`config.mk`:
```
export PLATFORM = ihp-sg13g2
export DESIGN_NAME = range_finder_sequencer
export DESIGN_NICKNAME = d
export VERILOG_FILES = /design/src/rtl/range_finder_sequencer.sv
export SDC_FILE = /design/constraint.sdc
export NUM_CORES = 1
export LEC_CHECK = 0
export BUFFER_PORTS_ARGS = -buffer_cell sg13g2_buf_4
export CAP_MARGIN = 10
export CORE_UTILIZATION = 53
export DETAILED_ROUTE_END_ITERATION = 16
export GPL_ROUTABILITY_DRIVEN = 0
export PLACE_DENSITY = 0.81
export SYNTH_ARGS = -nofsm -noshare
export SYNTH_HDL_FRONTEND = slang
export SYNTH_SLANG_ARGS = --single-unit
```
`constraint.sdc`:
```
create_clock -name clock -period 1.1 [get_ports clock]
set_input_delay 0.22 -clock clock [delete_from_list [all_inputs] [get_ports clock]]
set_output_delay 0.22 -clock clock [all_outputs]
set_load 0.01 [all_outputs]
```
`src/rtl/range_finder_sequencer.sv`:
```
`default_nettype none
// ============================================================================
//  Module      : range_finder_sequencer
//  Description : Frames cfg_len valid/ready samples into one RangeFinder
//                go/finish session and returns its range/error result as a
//                one-cycle pulse. Optional stall abort: STALL_TIMEOUT_EN.
//  Revision    : 1.0 - initial release
// ============================================================================
module range_finder_sequencer #(
    parameter int WIDTH   = 10,
    parameter int LEN_W   = 8,
    parameter int RF_LAT  = 1,
    parameter int TIMEOUT = 255
) (
    input  logic             clock,
    input  logic             reset_n,
    input  logic             start,
    input  logic [LEN_W-1:0] cfg_len,
    output logic             busy,
    input  logic             s_valid,
    input  logic [WIDTH-1:0] s_data,
    output logic             s_ready,
    output logic [WIDTH-1:0] rf_data,
    output logic             rf_go,
    output logic             rf_finish,
    input  logic [WIDTH-1:0] rf_range,
    input  logic             rf_error,
    output logic             res_valid,
    output logic [WIDTH-1:0] res_range,
    output logic             res_error
);

    localparam int LAT_W = (RF_LAT < 1) ? 1 : $clog2(RF_LAT + 1);

    typedef enum logic [1:0] {
        S_IDLE   = 2'd0,
        S_REJECT = 2'd1,
        S_STREAM = 2'd2,
        S_WAIT   = 2'd3
    } state_t;

    state_t             state_q, state_d;
    logic [LEN_W-1:0]   len_q, len_d;
    logic [LEN_W-1:0]   cnt_q, cnt_d;
    logic [LAT_W-1:0]   lat_q, lat_d;
    logic [WIDTH-1:0]   rf_data_q, rf_data_d;
    logic [WIDTH-1:0]   res_range_q, res_range_d;
    logic               rf_go_q, rf_go_d;
    logic               rf_finish_q, rf_finish_d;
    logic               res_error_q, res_error_d;
    logic               abort_q, abort_d;
    logic               xfer;
    logic               lat_done;
    logic               stall_hit;

    assign xfer     = (state_q == S_STREAM) && s_valid;
    assign lat_done = (state_q == S_WAIT) && (lat_q == LAT_W'(RF_LAT));

`ifdef STALL_TIMEOUT_EN
    localparam int ST_W = $clog2(TIMEOUT + 1);

    logic [ST_W-1:0] stall_q, stall_d;

    // Bubbles only count once the session has been opened by a first sample.
    always_comb begin
        stall_d = '0;
        if ((state_q == S_STREAM) && !xfer && (cnt_q != '0)) begin
            stall_d = stall_q + 1'b1;
        end
    end

    assign stall_hit = (state_q == S_STREAM) && !xfer && (cnt_q != '0) &&
                       ((stall_q + 1'b1) == ST_W'(TIMEOUT));

    always_ff @(posedge clock or negedge reset_n) begin
        if (!reset_n) begin
            stall_q <= '0;
        end else begin
            stall_q <= stall_d;
        end
    end
`else
    logic unused_timeout;
    assign unused_timeout = ^32'(TIMEOUT);
    assign stall_hit      = 1'b0;
`endif

    always_comb begin
        state_d     = state_q;
        len_d       = len_q;
        cnt_d       = cnt_q;
        lat_d       = lat_q;
        rf_data_d   = rf_data_q;
        rf_go_d     = 1'b0;
        rf_finish_d = 1'b0;
        res_range_d = res_range_q;
        res_error_d = res_error_q;
        abort_d     = abort_q;
        case (state_q)
            S_IDLE: begin
                if (start) begin
                    if (cfg_len < LEN_W'(2)) begin
                        state_d = S_REJECT;
                    end else begin
                        len_d   = cfg_len;
                        cnt_d   = '0;
                        abort_d = 1'b0;
                        state_d = S_STREAM;
                    end
                end
            end
            S_REJECT: begin
                res_range_d = '0;
                res_error_d = 1'b1;
                state_d     = S_IDLE;
            end
            S_STREAM: begin
                if (xfer) begin
                    rf_data_d = s_data;
                    cnt_d     = cnt_q + 1'b1;
                    rf_go_d   = (cnt_q == '0);
                    if (cnt_q == len_q - 1'b1) begin
                        rf_finish_d = 1'b1;
                        lat_d       = '0;
                        state_d     = S_WAIT;
                    end
                end else if (stall_hit) begin
                    // Close the session on the held sample; result is flagged.
                    rf_finish_d = 1'b1;
                    lat_d       = '0;
                    abort_d     = 1'b1;
                    state_d     = S_WAIT;
                end
            end
            S_WAIT: begin
                if (lat_done) begin
                    res_range_d = rf_range;
                    res_error_d = rf_error | abort_q;
                    state_d     = S_IDLE;
                end else begin
                    lat_d = lat_q + 1'b1;
                end
            end
            default: state_d = S_IDLE;
        endcase
    end

    always_ff @(posedge clock or negedge reset_n) begin
        if (!reset_n) begin
            state_q     <= S_IDLE;
            len_q       <= '0;
            cnt_q       <= '0;
            lat_q       <= '0;
            rf_data_q   <= '0;
            rf_go_q     <= 1'b0;
            rf_finish_q <= 1'b0;
            res_range_q <= '0;
            res_error_q <= 1'b0;
            abort_q     <= 1'b0;
        end else begin
            state_q     <= state_d;
            len_q       <= len_d;
            cnt_q       <= cnt_d;
            lat_q       <= lat_d;
            rf_data_q   <= rf_data_d;
            rf_go_q     <= rf_go_d;
            rf_finish_q <= rf_finish_d;
            res_range_q <= res_range_d;
            res_error_q <= res_error_d;
            abort_q     <= abort_d;
        end
    end

    // During the pulse the fresh value is presented directly, then held.
    assign busy      = (state_q != S_IDLE);
    assign s_ready   = (state_q == S_STREAM);
    assign rf_data   = rf_data_q;
    assign rf_go     = rf_go_q;
    assign rf_finish = rf_finish_q;
    assign res_valid = (state_q == S_REJECT) || lat_done;
    assign res_range = res_valid ? res_range_d : res_range_q;
    assign res_error = res_valid ? res_error_d : res_error_q;

endmodule
`default_nettype wire

```
`ihp-sg13g2_excerpts/config.mk`:
```
# Excerpt of ihp-sg13g2/config.mk
# A value set with ?= is a default, which the design's own settings replace.
export DONT_USE_CELLS += \
sg13g2_lgcp_1 \
sg13g2_sighold \
sg13g2_slgcp_1 \
sg13g2_dfrbp_2
export IO_PLACER_V ?= Metal2
export IO_PLACER_H ?= Metal3
export CORE_MARGIN ?= 17.5
export PLACE_DENSITY ?= 0.65
export MIN_ROUTING_LAYER    ?= Metal2
export MAX_ROUTING_LAYER    ?= Metal5
```
`ihp-sg13g2_excerpts/tech.lef`:
```
# Excerpt of ihp-sg13g2/lef/sg13g2_tech.lef
LAYER Metal2
  TYPE ROUTING ;
  DIRECTION VERTICAL ;
  PITCH 0.48 ;
  WIDTH 0.20 ;
END Metal2
LAYER Metal3
  TYPE ROUTING ;
  DIRECTION HORIZONTAL ;
  PITCH 0.42 ;
  WIDTH 0.20 ;
END Metal3
LAYER Metal4
  TYPE ROUTING ;
  DIRECTION VERTICAL ;
  PITCH 0.48 ;
  WIDTH 0.20 ;
END Metal4
LAYER Metal5
  TYPE ROUTING ;
  DIRECTION HORIZONTAL ;
  PITCH 0.42 ;
  WIDTH 0.20 ;
END Metal5
# Excerpt of ihp-sg13g2/lef/sg13g2_stdcell.lef
SITE CoreSite
  CLASS CORE ;
  SIZE 0.48 BY 3.78 ;
END CoreSite
```
`ihp-sg13g2_excerpts/setRC.tcl`:
```
# Excerpt of ihp-sg13g2/setRC.tcl
# kohm/um and pF/um, for estimates until the routed wires are extracted.
set_layer_rc -layer Metal2 -resistance 2.53519E-03 -capacitance 1.69121E-04
set_layer_rc -layer Metal3 -resistance 1.54329E-03 -capacitance 1.82832E-04
set_layer_rc -layer Metal4 -resistance 6.31424E-04 -capacitance 1.66454E-04
set_layer_rc -layer Metal5 -resistance 6.84051E-04 -capacitance 8.57431E-05
set_wire_rc -signal -resistance 2.07259E-03 -capacitance 1.73072E-04
set_wire_rc -clock -resistance 2.48603E-03 -capacitance 1.44812E-04
```
`ihp-sg13g2_excerpts/cells.lib`:
```
/* Excerpt of the cell library that the flow read, with its values unchanged. Cells: for some kinds
   of gate, the type with the most total area after synthesis of the first run. Some cells of the
   worst setup path after layout of the first run are included. Delay tables are given for some arcs
   of that path. Further tables are examples, with their first few index points only. Everything
   else is left out. */
/* ihp-sg13g2/lib/sg13g2_stdcell_typ_1p20V_25C.lib */
library (sg13g2_stdcell_typ_1p20V_25C) {
  delay_model : table_lookup;
  capacitive_load_unit (1,pf);
  leakage_power_unit : "1pW";
  time_unit : "1ns";
  voltage_unit : "1V";
  nom_temperature : 25;
  nom_voltage : 1.2;
  operating_conditions (sg13g2_stdcell_typ_1p20V_25C) {
    process : 1;
    temperature : 25;
    voltage : 1.2;
  }
  power_lut_template (POWER_7x7ds1) {
    variable_1 : input_transition_time;
    variable_2 : total_output_net_capacitance;
  }
  lu_table_template (TIMING_DELAY_7x7ds1) {
    variable_1 : input_net_transition;
    variable_2 : total_output_net_capacitance;
  }
  power_lut_template (passive_POWER_7x1ds1) {
    variable_1 : input_transition_time;
  }
  cell (sg13g2_a22oi_1) {
    area : 10.8486;
    cell_leakage_power : 138.865;
    pin (Y) {
      direction : "output";
      function : "!((A1*A2)+(B1*B2))";
      max_capacitance : 0.3;
    }
    pin (A1) {
      direction : "input";
      capacitance : 0.00310361;
      rise_capacitance : 0.00308057;
      fall_capacitance : 0.00312665;
    }
    pin (A2) {
      direction : "input";
      capacitance : 0.00309569;
      rise_capacitance : 0.00314706;
      fall_capacitance : 0.00304433;
    }
    pin (B1) {
      direction : "input";
      capacitance : 0.00303787;
      rise_capacitance : 0.00317505;
      fall_capacitance : 0.0029007;
    }
    pin (B2) {
      direction : "input";
      capacitance : 0.00301539;
      rise_capacitance : 0.00307879;
      fall_capacitance : 0.002952;
    }
  }
  cell (sg13g2_buf_2) {
    area : 9.072;
    pin (X) {
      direction : "output";
      function : "A";
      max_capacitance : 0.6;
      timing () {
        related_pin : "A";
        timing_sense : positive_unate;
        timing_type : combinational;
        cell_rise (TIMING_DELAY_7x7ds1) {
          index_1 ("0.0186, 0.0966, 0.174, 0.3294, 0.6408, 1.263, 2.5074");
          index_2 ("0.001, 0.0468, 0.078, 0.1296, 0.216, 0.36, 0.6");
          values ( \
            "0.0560683, 0.126202, 0.169967, 0.241918, 0.362315, 0.562233, 0.895548", \
            "0.0935084, 0.164723, 0.20844, 0.280341, 0.400506, 0.601202, 0.934418", \
            "0.117733, 0.190429, 0.234213, 0.306203, 0.42641, 0.626761, 0.960431", \
            "0.152792, 0.229717, 0.272788, 0.344359, 0.46425, 0.664215, 0.997503", \
            "0.200937, 0.287749, 0.330368, 0.401223, 0.520785, 0.719891, 1.05289", \
            "0.26609, 0.368462, 0.411913, 0.48229, 0.601108, 0.800279, 1.13212", \
            "0.354724, 0.48041, 0.528316, 0.600564, 0.719995, 0.917843, 1.24889" \
          );
        }
      }
    }
    pin (A) {
      direction : "input";
      capacitance : 0.00261926;
      rise_capacitance : 0.002663;
      fall_capacitance : 0.00257552;
    }
  }
  cell (sg13g2_dfrbpq_1) {
    area : 48.9888;
    cell_leakage_power : 510.516;
    pin (Q) {
      direction : "output";
      function : "IQ";
      max_capacitance : 0.3;
    }
    pin (CLK) {
      direction : "input";
      capacitance : 0.00276968;
      rise_capacitance : 0.00296935;
      fall_capacitance : 0.00253673;
      internal_power () {
        rise_power (passive_POWER_7x1ds1) {
          index_1 ("0.0186, 0.0966");
          values ( \
            "0.0110468, 0.0106605" \
          );
        }
      }
    }
    pin (D) {
      direction : "input";
      capacitance : 0.00141962;
      rise_capacitance : 0.00140953;
      fall_capacitance : 0.00142972;
    }
    pin (RESET_B) {
      direction : "input";
      capacitance : 0.00508666;
      rise_capacitance : 0.00509659;
      fall_capacitance : 0.00507838;
    }
    ff (IQ,IQN) {
      clear : "RESET_B'";
      clocked_on : "CLK";
      next_state : "D";
    }
  }
  cell (sg13g2_dfrbpq_2) {
    area : 50.8032;
    pin (Q) {
      direction : "output";
      function : "IQ";
      max_capacitance : 0.6;
      timing () {
        related_pin : "CLK";
        timing_sense : non_unate;
        timing_type : rising_edge;
        cell_rise (TIMING_DELAY_7x7ds1) {
          index_1 ("0.0186, 0.0966, 0.174, 0.3294, 0.6408, 1.263, 2.5074");
          index_2 ("0.001, 0.0468, 0.078, 0.1296, 0.216, 0.36, 0.6");
          values ( \
            "0.167479, 0.239245, 0.282804, 0.354412, 0.474129, 0.673521, 1.006", \
            "0.205028, 0.276785, 0.320311, 0.392013, 0.511729, 0.711206, 1.04357", \
            "0.230715, 0.302456, 0.345941, 0.417511, 0.537241, 0.736556, 1.0695", \
            "0.269105, 0.340814, 0.384362, 0.455974, 0.575667, 0.774967, 1.10725", \
            "0.3243, 0.396061, 0.439583, 0.511148, 0.630938, 0.830225, 1.16242", \
            "0.400433, 0.47233, 0.515871, 0.587529, 0.707205, 0.906748, 1.23883", \
            "0.502744, 0.575123, 0.618683, 0.690349, 0.810033, 1.00941, 1.34157" \
          );
        }
      }
    }
    pin (CLK) {
      direction : "input";
      capacitance : 0.00277906;
      rise_capacitance : 0.00297907;
      fall_capacitance : 0.00254571;
    }
    pin (D) {
      direction : "input";
      capacitance : 0.00142328;
      rise_capacitance : 0.00141333;
      fall_capacitance : 0.00143324;
    }
    pin (RESET_B) {
      direction : "input";
      capacitance : 0.00513072;
      rise_capacitance : 0.00514108;
      fall_capacitance : 0.00512209;
    }
    ff (IQ,IQN) {
      clear : "RESET_B'";
      clocked_on : "CLK";
      next_state : "D";
    }
  }
  cell (sg13g2_mux2_1) {
    area : 18.144;
    cell_leakage_power : 246.339;
    pin (X) {
      direction : "output";
      function : "(!S*A0)+(S*A1)";
      max_capacitance : 0.3;
      internal_power () {
        related_pin : "S";
        rise_power (POWER_7x7ds1) {
          index_1 ("0.0186, 0.0966");
          index_2 ("0.001, 0.0234");
          values ( \
            "0.00907677, 0.00945737", \
            "0.00898543, 0.00934673" \
          );
        }
      }
    }
    pin (A0) {
      direction : "input";
      capacitance : 0.00278055;
      rise_capacitance : 0.00282301;
      fall_capacitance : 0.00273808;
    }
    pin (A1) {
      direction : "input";
      capacitance : 0.00288461;
      rise_capacitance : 0.0029269;
      fall_capacitance : 0.00284232;
    }
    pin (S) {
      direction : "input";
      capacitance : 0.00505031;
      rise_capacitance : 0.00509659;
      fall_capacitance : 0.00500403;
    }
  }
  cell (sg13g2_nand2_1) {
    area : 7.2576;
    cell_leakage_power : 81.2456;
    pin (Y) {
      direction : "output";
      function : "!(A*B)";
      max_capacitance : 0.3;
    }
    pin (A) {
      direction : "input";
      capacitance : 0.00288593;
      rise_capacitance : 0.00292764;
      fall_capacitance : 0.00284422;
    }
    pin (B) {
      direction : "input";
      capacitance : 0.00297812;
      rise_capacitance : 0.00309603;
      fall_capacitance : 0.0028602;
    }
  }
  cell (sg13g2_o21ai_1) {
    area : 9.072;
    cell_leakage_power : 126.64;
    pin (Y) {
      direction : "output";
      function : "!((A1+A2)*B1)";
      max_capacitance : 0.3;
      timing () {
        related_pin : "A2";
        timing_sense : negative_unate;
        timing_type : combinational;
        cell_rise (TIMING_DELAY_7x7ds1) {
          index_1 ("0.0186, 0.0966, 0.174, 0.3294, 0.6408, 1.263, 2.5074");
          index_2 ("0.001, 0.0234, 0.039, 0.0648, 0.108, 0.18, 0.3");
          values ( \
            "0.0584838, 0.216364, 0.323736, 0.501108, 0.797254, 1.29094, 2.11355", \
            "0.0878974, 0.251992, 0.359716, 0.537206, 0.834034, 1.32767, 2.1505", \
            "0.108542, 0.286795, 0.394957, 0.572486, 0.869307, 1.3633, 2.186", \
            "0.138326, 0.351492, 0.466028, 0.646014, 0.942668, 1.43697, 2.25916", \
            "0.182284, 0.454787, 0.590403, 0.787454, 1.09313, 1.58775, 2.4096", \
            "0.246029, 0.602823, 0.773941, 1.01491, 1.36082, 1.8818, 2.7062", \
            "0.341258, 0.812032, 1.03885, 1.34698, 1.78162, 2.39048, 3.28783" \
          );
        }
      }
    }
    pin (A1) {
      direction : "input";
      capacitance : 0.00337155;
      rise_capacitance : 0.00346418;
      fall_capacitance : 0.00327892;
    }
    pin (A2) {
      direction : "input";
      capacitance : 0.0033406;
      rise_capacitance : 0.00352754;
      fall_capacitance : 0.00315366;
    }
    pin (B1) {
      direction : "input";
      capacitance : 0.00320963;
      rise_capacitance : 0.00329962;
      fall_capacitance : 0.00311964;
    }
  }
}
```
# [The excerpt's cells in the synthesized netlist of the first run]
[synth_cell_usage] cell_type="dfrbpq_1" count=42 area_um2=2057.5
[synth_cell_usage] cell_type="mux2_1" count=18 area_um2=326.6
[synth_cell_usage] cell_type="o21ai_1" count=29 area_um2=263.1
[synth_cell_usage] cell_type="nand2_1" count=20 area_um2=145.2
[synth_cell_usage] cell_type="a22oi_1" count=13 area_um2=141.0
[synth_cell_usage] cell_type="buf_2" count=3 area_um2=27.2
[synth_cell_usage] cell_type="types not in the excerpt (28)" count=82 area_um2=845.5
[synth_cell_usage] cell_type="all cells" count=207 area_um2=3806.1

# [Worst setup path after layout of the first run, arc by arc]
# With extracted wires. A load is pins plus wire; the timer also models wire resistance, so a delay can differ from the table's value at that load.
[layout_launch] path_type="reg-to-output" launch_clk_at_ns=0.2217
[layout_path_arcs] cell_type="dfrbpq_2" arc="CLK -> Q" edges="rise -> rise" input_wire_delay_ns=0.0000 input_slew_ns=0.0476 fanout=2 output_load_pF=0.0204 arc_delay_ns=0.2118 t_out_ns=0.4335
[layout_path_arcs] cell_type="inv_4" arc="A -> Y" edges="rise -> fall" input_wire_delay_ns=0.0003 input_slew_ns=0.0536 fanout=3 output_load_pF=0.0173 arc_delay_ns=0.0354 t_out_ns=0.4692
[layout_path_arcs] cell_type="nor2_2" arc="A -> Y" edges="fall -> rise" input_wire_delay_ns=0.0003 input_slew_ns=0.0244 fanout=2 output_load_pF=0.0191 arc_delay_ns=0.0954 t_out_ns=0.5649
[layout_path_arcs] cell_type="buf_8" arc="A -> X" edges="rise -> rise" input_wire_delay_ns=0.0004 input_slew_ns=0.0937 fanout=5 output_load_pF=0.0352 arc_delay_ns=0.1057 t_out_ns=0.6710
[layout_path_arcs] cell_type="a22oi_1" arc="B1 -> Y" edges="rise -> fall" input_wire_delay_ns=0.0005 input_slew_ns=0.0331 fanout=1 output_load_pF=0.0104 arc_delay_ns=0.0839 t_out_ns=0.7553
[layout_path_arcs] cell_type="o21ai_1" arc="A2 -> Y" edges="fall -> rise" input_wire_delay_ns=0.0002 input_slew_ns=0.0877 fanout=2 output_load_pF=0.0167 arc_delay_ns=0.1991 t_out_ns=0.9546
[layout_path_arcs] cell_type="buf_2" arc="A -> X" edges="rise -> rise" input_wire_delay_ns=0.0004 input_slew_ns=0.1963 fanout=1 output_load_pF=0.0122 arc_delay_ns=0.1407 t_out_ns=1.0957
[layout_path_arcs] cell_type="buf_8" arc="A -> X" edges="rise -> rise" input_wire_delay_ns=0.0002 input_slew_ns=0.0425 fanout=1 output_load_pF=0.0130 arc_delay_ns=0.0721 t_out_ns=1.1680
[layout_capture] arrival_time_ns=1.1682 required_time_ns=0.8800 slack_ns=-0.2882

==> results of run 1 <==
-- through the flow --
step | util | std cells | power [mW] | hold WS (ps) | setup WS [ps]
finish | 0.763 | 339 | 6.77 | 189 | -288
global route | 0.763 | 339 | 7.16 | 163 | -375
CTS | 0.751 | 338 | 6.51 | 172 | -145
detailed placement | 0.690 | 291 | 5.48 | 308 | -57.5
global placement | 0.690 | 291 | 5.41 | 305 | -41.4
floorplan | - | 207 | 4.41 | 298 | 68.5
-- critical path: stages, from the launching register on --
cell and delay [ps]:
dfrbpq_2 210, inv_4 40, nor2_2 100, buf_8 110, a22oi_1 80, o21ai_1 200
buf_2 140, buf_8 70
-- final cells by class --
cell class / instances / share of cell area
inverter: 7 / 0.00948
timing repair buffer: 125 / 0.268
clock inverter: 6 / 0.00609
multi-input combinational: 150 / 0.305
sequential: 42 / 0.387
clock buffer: 9 / 0.0244
-- power by group --
| part | switching [mW] | internal (mW) |
|---|---|---|
| registers | 0.357 | 2.92 |
| clock network | 0.364 | 0.318 |
| logic | 1.28 | 1.53 |
-- registers in the layout, summed over array words and instances, names as in the netlist --
name,cells
res_range_q,10
cnt_q,8
rf_finish,1
rf_data,10
len_q,8
res_error_q,1
lat_q,1
state_q,2
rf_go,1
-- per-layer routing --
layer | GRT usage | vias up
Metal1 | - | 1036
Metal2 | 0.249 | 989
Metal3 | 0.127 | 87
Metal4 | 0.00532 | 2
Metal5 | 0 | -
-- cells in the final DEF, fill, tap and decap left out, types with 6 or more instances in the layout --
master and count:
nand3_1 7, nand2_1 20, buf_2 15, nor2b_1 6
buf_1 47, nor2_1 10, dfrbpq_1 33, a22oi_1 13
buf_4 67, inv_1 10, dfrbpq_2 9, mux2_1 18
o21ai_1 29
-- kinds of logic (layout without fill, tap and decap cells) --
logic type,count (synthesis),after routing,share of synthesized area
AOI/OAI and AO/OA,52,52,0.136
and+or+nand+nor,74,74,0.182
muxes,19,19,0.0911
xor gates and xnor gates,5,5,0.0191
buffers and inverters,15,147,0.0319
DFF,42,42,0.541
-- what timing repair did --
item,4_1_cts,5_1_grt
setup endpoints to repair,13,37
setup buffers,32,21
pin swaps,12,19
resized for setup,10,20
-- worst max path at each step --
stage,to,slack [ps]
5_1_grt,res_range[5],-370
3_5_place_dp,cnt_q[3],-60
3_3_place_gp,cnt_q[3],-40
2_1_floorplan,rf_finish,70
4_1_cts,res_range[5],-150
6_report,res_range[5],-290
==> results.json, run 1 <==
{
  "status": "complete, but fails checks",
  "violations": "negative setup slack",
  "portBuffers": 58,
  "cts.clk_slew.worst_paths_ps": 50,
  "synth.top_cell.area_share": 0.541,
  "dr_wl_metal4_um": 480,
  "routed_wl_um": 9420,
  "drv_fanout": 0,
  "reg2reg_to": "res_range_q[5]",
  "clkSinkCount": 42,
  "path_class": "reg2out",
  "hold_buffers": 0,
  "die_x_um": 120,
  "area_delta_synth_final_pct": 40.8,
  "start_kind": "flip-flop",
  "crit-reg2reg-launch": "lat_q",
  "setup_viol": 18,
  "drc": 0,
  "first_pass_iters": 4,
  "antenna_found_initial": 0,
  "fmax_mhz": 720,
  "power_density_nw_per_um2": 1260,
  "crit_start": "lat_q",
  "skew_ps": 5.02,
  "rsz0062_at_grt": "yes",
  "post-synth-top-count-cell": "dfrbpq_1",
  "route.metal3.wl_um": 3730,
  "synth_top_area_cell": "dfrbpq_1",
  "insertion_delay_ps": 220,
  "cts_buffers": 9,
  "die_h_um": 120,
  "required_ps": 880,
  "timing.final.crit_share": 1.26,
  "synth-main-ff-cell": "dfrbpq_1",
  "tightest_slew_ps": 249,
  "leakagePower_nw": 149,
  "metal2Wirelength_um": 5180,
  "taps": 0,
  "synth_cells": 207,
  "overflow": 0,
  "dpl.hpwl_um": 6090,
  "cts_buffer_depth": 2,
  "vias": 2114,
  "fillers": 294,
  "ir_drop_mv": 10.5,
  "reg2reg_depth": 11,
  "period_minus_slack_ps": 1390,
  "nets": 368,
  "ys_seq_elements": 42,
  "fin_tns_setup_ps": -2670,
  "hold_class": "in2async",
  "core-area_um2": 7030,
  "drv_slew": 0,
  "wl_per_cell_um": 27.8,
  "grt_pass1_wl_um": 14400,
  "reg2reg_slack_ps": -210,
  "multi_input_area_um2": 1640,
  "drive_gt1_frac": 0.316,
  "grt_pass1_vias": 2134,
  "viasPerCell": 6.24,
  "seqCellArea_um2": 2070,
  "yosysWarnings": 1,
  "timing_hold_violations_final": 0,
  "syn_area_per_cell_um2": 18.4,
  "cts_tree": "done",
  "yosysSeqAreaShare": 0.541,
  "htree_num_levels": 3,
  "io_pins": 59,
  "start_util": 0.542,
  "antenna_cells": 0,
  "synthTopCellsByArea": "dfrbpq_1 54%, mux2_1 8.6%, o21ai_1 6.9%, nand2_1 3.8%, a22oi_1 3.7%",
  "worst_setup_path_end_kind": "output port",
  "root_buffer": "buf_4",
  "slew_headroom": 0.901,
  "syn_area_um2": 3810,
  "synth_top_cells_by_count": "42 x dfrbpq_1, 29 x o21ai_1, 20 x nand2_1",
  "grt_max_degree": 9,
  "highest_layer": "Metal5",
  "grt_util_all_layers": 0.0913,
  "crit_arrival_ps": 1170,
  "fin_area_um2": 5360,
  "layout_setup_ws_ps": -288,
  "maxCapViolations": 0,
  "synthesis.nets": 240,
  "num_rows": 22,
  "cp_max_fo": 5,
  "die_area_um2": 14300,
  "first_iter_violations": 169,
  "synth_cell_types": 34,
  "antenna_left": 0,
  "placed_area_um2": 4840
}
Note: power is estimated with default switching activity, not from simulation.
==> run 2, diff against run 1 <==
ABC_AREA = 1   (was not set)
==> results.json, run 2 <==
{
  "status": "complete, but fails checks",
  "violations": "negative setup slack",
  "synthTopCellsByArea": "dfrbpq_1 56%, nand2_1 8.3%, mux2_1 5.9%, inv_1 5.3%, o21ai_1 5.2%",
  "ys_seq_elements": 42,
  "reg2reg_depth": 13,
  "portBuffers": 58,
  "grt_pass1_wl_um": 13100,
  "metal2Wirelength_um": 5470,
  "skew_ps": 8.52,
  "rsz0062_at_grt": "yes",
  "synth_top_area_cell": "dfrbpq_1",
  "vias": 2066,
  "path_cells": "inv_4 > nor3_2 > buf_2 > buf_8 > nand2_2 > o21ai_1 > buf_4",
  "cp_max_fo": 8,
  "start_kind": "flip-flop",
  "fin_cells": 363,
  "setup_viol": 31,
  "hold_class": "in2reg",
  "num_rows": 21,
  "insertion_delay_ps": 230,
  "maxCapViolations": 0,
  "multi_input_area_um2": 1490,
  "crit_start": "state_q[1]",
  "grt_max_degree": 9,
  "dr_wl_metal4_um": 459,
  "syn_area_per_cell_um2": 16.3,
  "wl_per_cell_um": 25.6,
  "reg2reg_to": "state_q[1]",
  "layout_setup_ws_ps": -256,
  "timing.final.crit_share": 1.23,
  "hold_ws_ps": 167,
  "period_minus_slack_ps": 1360,
  "slew_headroom": 0.903,
  "yosysWarnings": 1,
  "cts.clk_slew.worst_paths_ps": 50,
  "fillers": 225,
  "hold_buffers": 0,
  "core-area_um2": 6590,
  "power_density_nw_per_um2": 1200,
  "nets": 392,
  "power_frac_comb": 0.431,
  "dpl.hpwl_um": 5830,
  "fin_area_um2": 5530,
  "leakagePower_nw": 121,
  "grt_use_metal4": 0,
  "metal2_usage": 0.235,
  "slowest_stage": "dfrbpq_2",
  "pre_cts_ws_ps": -69.7,
  "area_delta_synth_final_pct": 49.8,
  "busiest_layer": "Metal2",
  "cts_buffers": 9,
  "antenna_cells": 0,
  "syn_area_um2": 3690,
  "cts_tree": "done",
  "ir_drop_mv": 11.0,
  "drv_slew": 0,
  "final_common_cell": "buf_4",
  "pwr-share-seq": 0.469,
  "worst_setup_path_end_kind": "output port",
  "dp.cells": 319,
  "synthesis.nets": 260,
  "yosysSeqAreaShare": 0.557,
  "io_pins": 59,
  "drc": 0,
  "crit-reg2reg-launch": "len_q[0]",
  "fmax_mhz": 738,
  "cts_buffer_depth": 2,
  "path_class": "reg2out",
  "routed_wl_um": 9300,
  "antenna_left": 0,
  "final_util": 0.839,
  "swShare": 0.285,
  "fin_tns_setup_ps": -3780,
  "clkSinkCount": 42,
  "drv_fanout": 0,
  "tightest_slew_ps": 242,
  "overflow": 0,
  "die_h_um": 118,
  "placed_area_um2": 4850,
  "seqCellArea_um2": 2060,
  "timing_hold_violations_final": 0,
  "first_pass_iters": 4,
  "endpoint": "res_range[3]",
  "drive_gt1_frac": 0.380,
  "first_iter_violations": 134,
  "start_util": 0.560,
  "layout_common_cells": "66 x buf_4, 43 x buf_1, 38 x dfrbpq_1",
  "synth_top_cells_by_count": "42 x dfrbpq_1, 42 x nand2_1, 36 x inv_1",
  "grt_util_all_layers": 0.0849,
  "taps": 0,
  "htree_num_levels": 3,
  "p_int_mw": 4.76,
  "crit_path_max_incr_delay_ps": 240,
  "route.metal3.wl_um": 3370,
  "grt_util_metal3": 0.119,
  "clkPwrFrac": 0.101,
  "p_switching_mw": 1.90,
  "die_area_um2": 14000,
  "required_ps": 880,
  "antenna_found_initial": 0,
  "synth.top_cell.area_share": 0.557,
  "synth_cell_types": 26,
  "synth_cells": 227,
  "root_buffer": "buf_4",
  "crit_arrival_ps": 1140,
  "grt_pass1_vias": 2031,
  "synth-main-ff-cell": "dfrbpq_1",
  "die_x_um": 118,
  "viasPerCell": 5.69,
  "p_total_mw": 6.66,
  "reg2reg_slack_ps": -250
}
## run 2: cell types whose count changed in the layout (fill, tap and decap cells not counted), sizes merged, moves of 3 or more
cell   delta
inv      +30
nand2    +26
a22oi    -12
nor2     +10
o21ai     -8
a21oi     +7
mux2      -7
nor2b     -5
and2      -4
and4      -3
nand3     +3
or3       -3
## run 2: per-layer routing
metal / up-vias / share of wire
Metal3: 73 / 0.36
Metal1: 1033 / -
Metal5: - / 0
Metal4: 0 / 0.049
Metal2: 960 / 0.59
## run 2: kinds of logic (layout without fill, tap and decap cells)
logic type | count (synthesis) | in the layout | share of synthesized area
AO/OA/AOI/OAI | 36 | 36 | 0.0909
XOR/XNOR | 4 | 4 | 0.0157
buffers and inverters | 41 | 177 | 0.0634
flip-flops | 42 | 42 | 0.557
multiplexers | 12 | 12 | 0.0589
AND/OR/NAND/NOR | 92 | 92 | 0.214
## run 2: area by class of cell
class | instances | area share
inverter | 37 | 0.0397
timing repair buffer | 125 | 0.289
multi-input combinational | 144 | 0.269
clock buffer | 9 | 0.0236
clock inverter | 6 | 0.00590
sequential | 42 | 0.373
## run 2: worst max-delay path: cells and delay by family (launching register included)
family | cells | cell delay (ps)
AOI/OAI and AO/OA | 1 | 80
buffers and inverters | 4 | 430
DFF | 1 | 240
and+or+nand+nor | 2 | 160
## run 2: how the worst min path moves through the flow
stage | from | endpoint | slack, ps | depth (start not counted)
global route | cfg_len[2] | len_q[2] | 160 | 3
floorplan | cnt_q[6] | cnt_q[6] | 270 | 2
global placement | cnt_q[6] | cnt_q[6] | 280 | 2
CTS | cfg_len[2] | len_q[2] | 160 | 3
finish | cfg_len[2] | len_q[2] | 170 | 3
detailed placement | cnt_q[6] | cnt_q[6] | 290 | 2
## run 2: power groups by stage
stage | logic (mW) | registers (mW) | clock network (mW)
after floorplan | 1.08 | 3.10 | 0
after detailed placement | 2.17 | 3.11 | 0
after global routing | 3.11 | 3.17 | 0.744
after CTS | 2.46 | 3.11 | 0.666
final | 2.87 | 3.12 | 0.670
after global placement | 2.11 | 3.09 | 0
## run 2: repair_timing
| item | in CTS | in global routing |
|---|---|---|
| setup buffers | 22 | 13 |
| endpoints found under the setup margin | 17 | 42 |
| gates resized for setup | 31 | 28 |
| pin swaps | 6 | 13 |
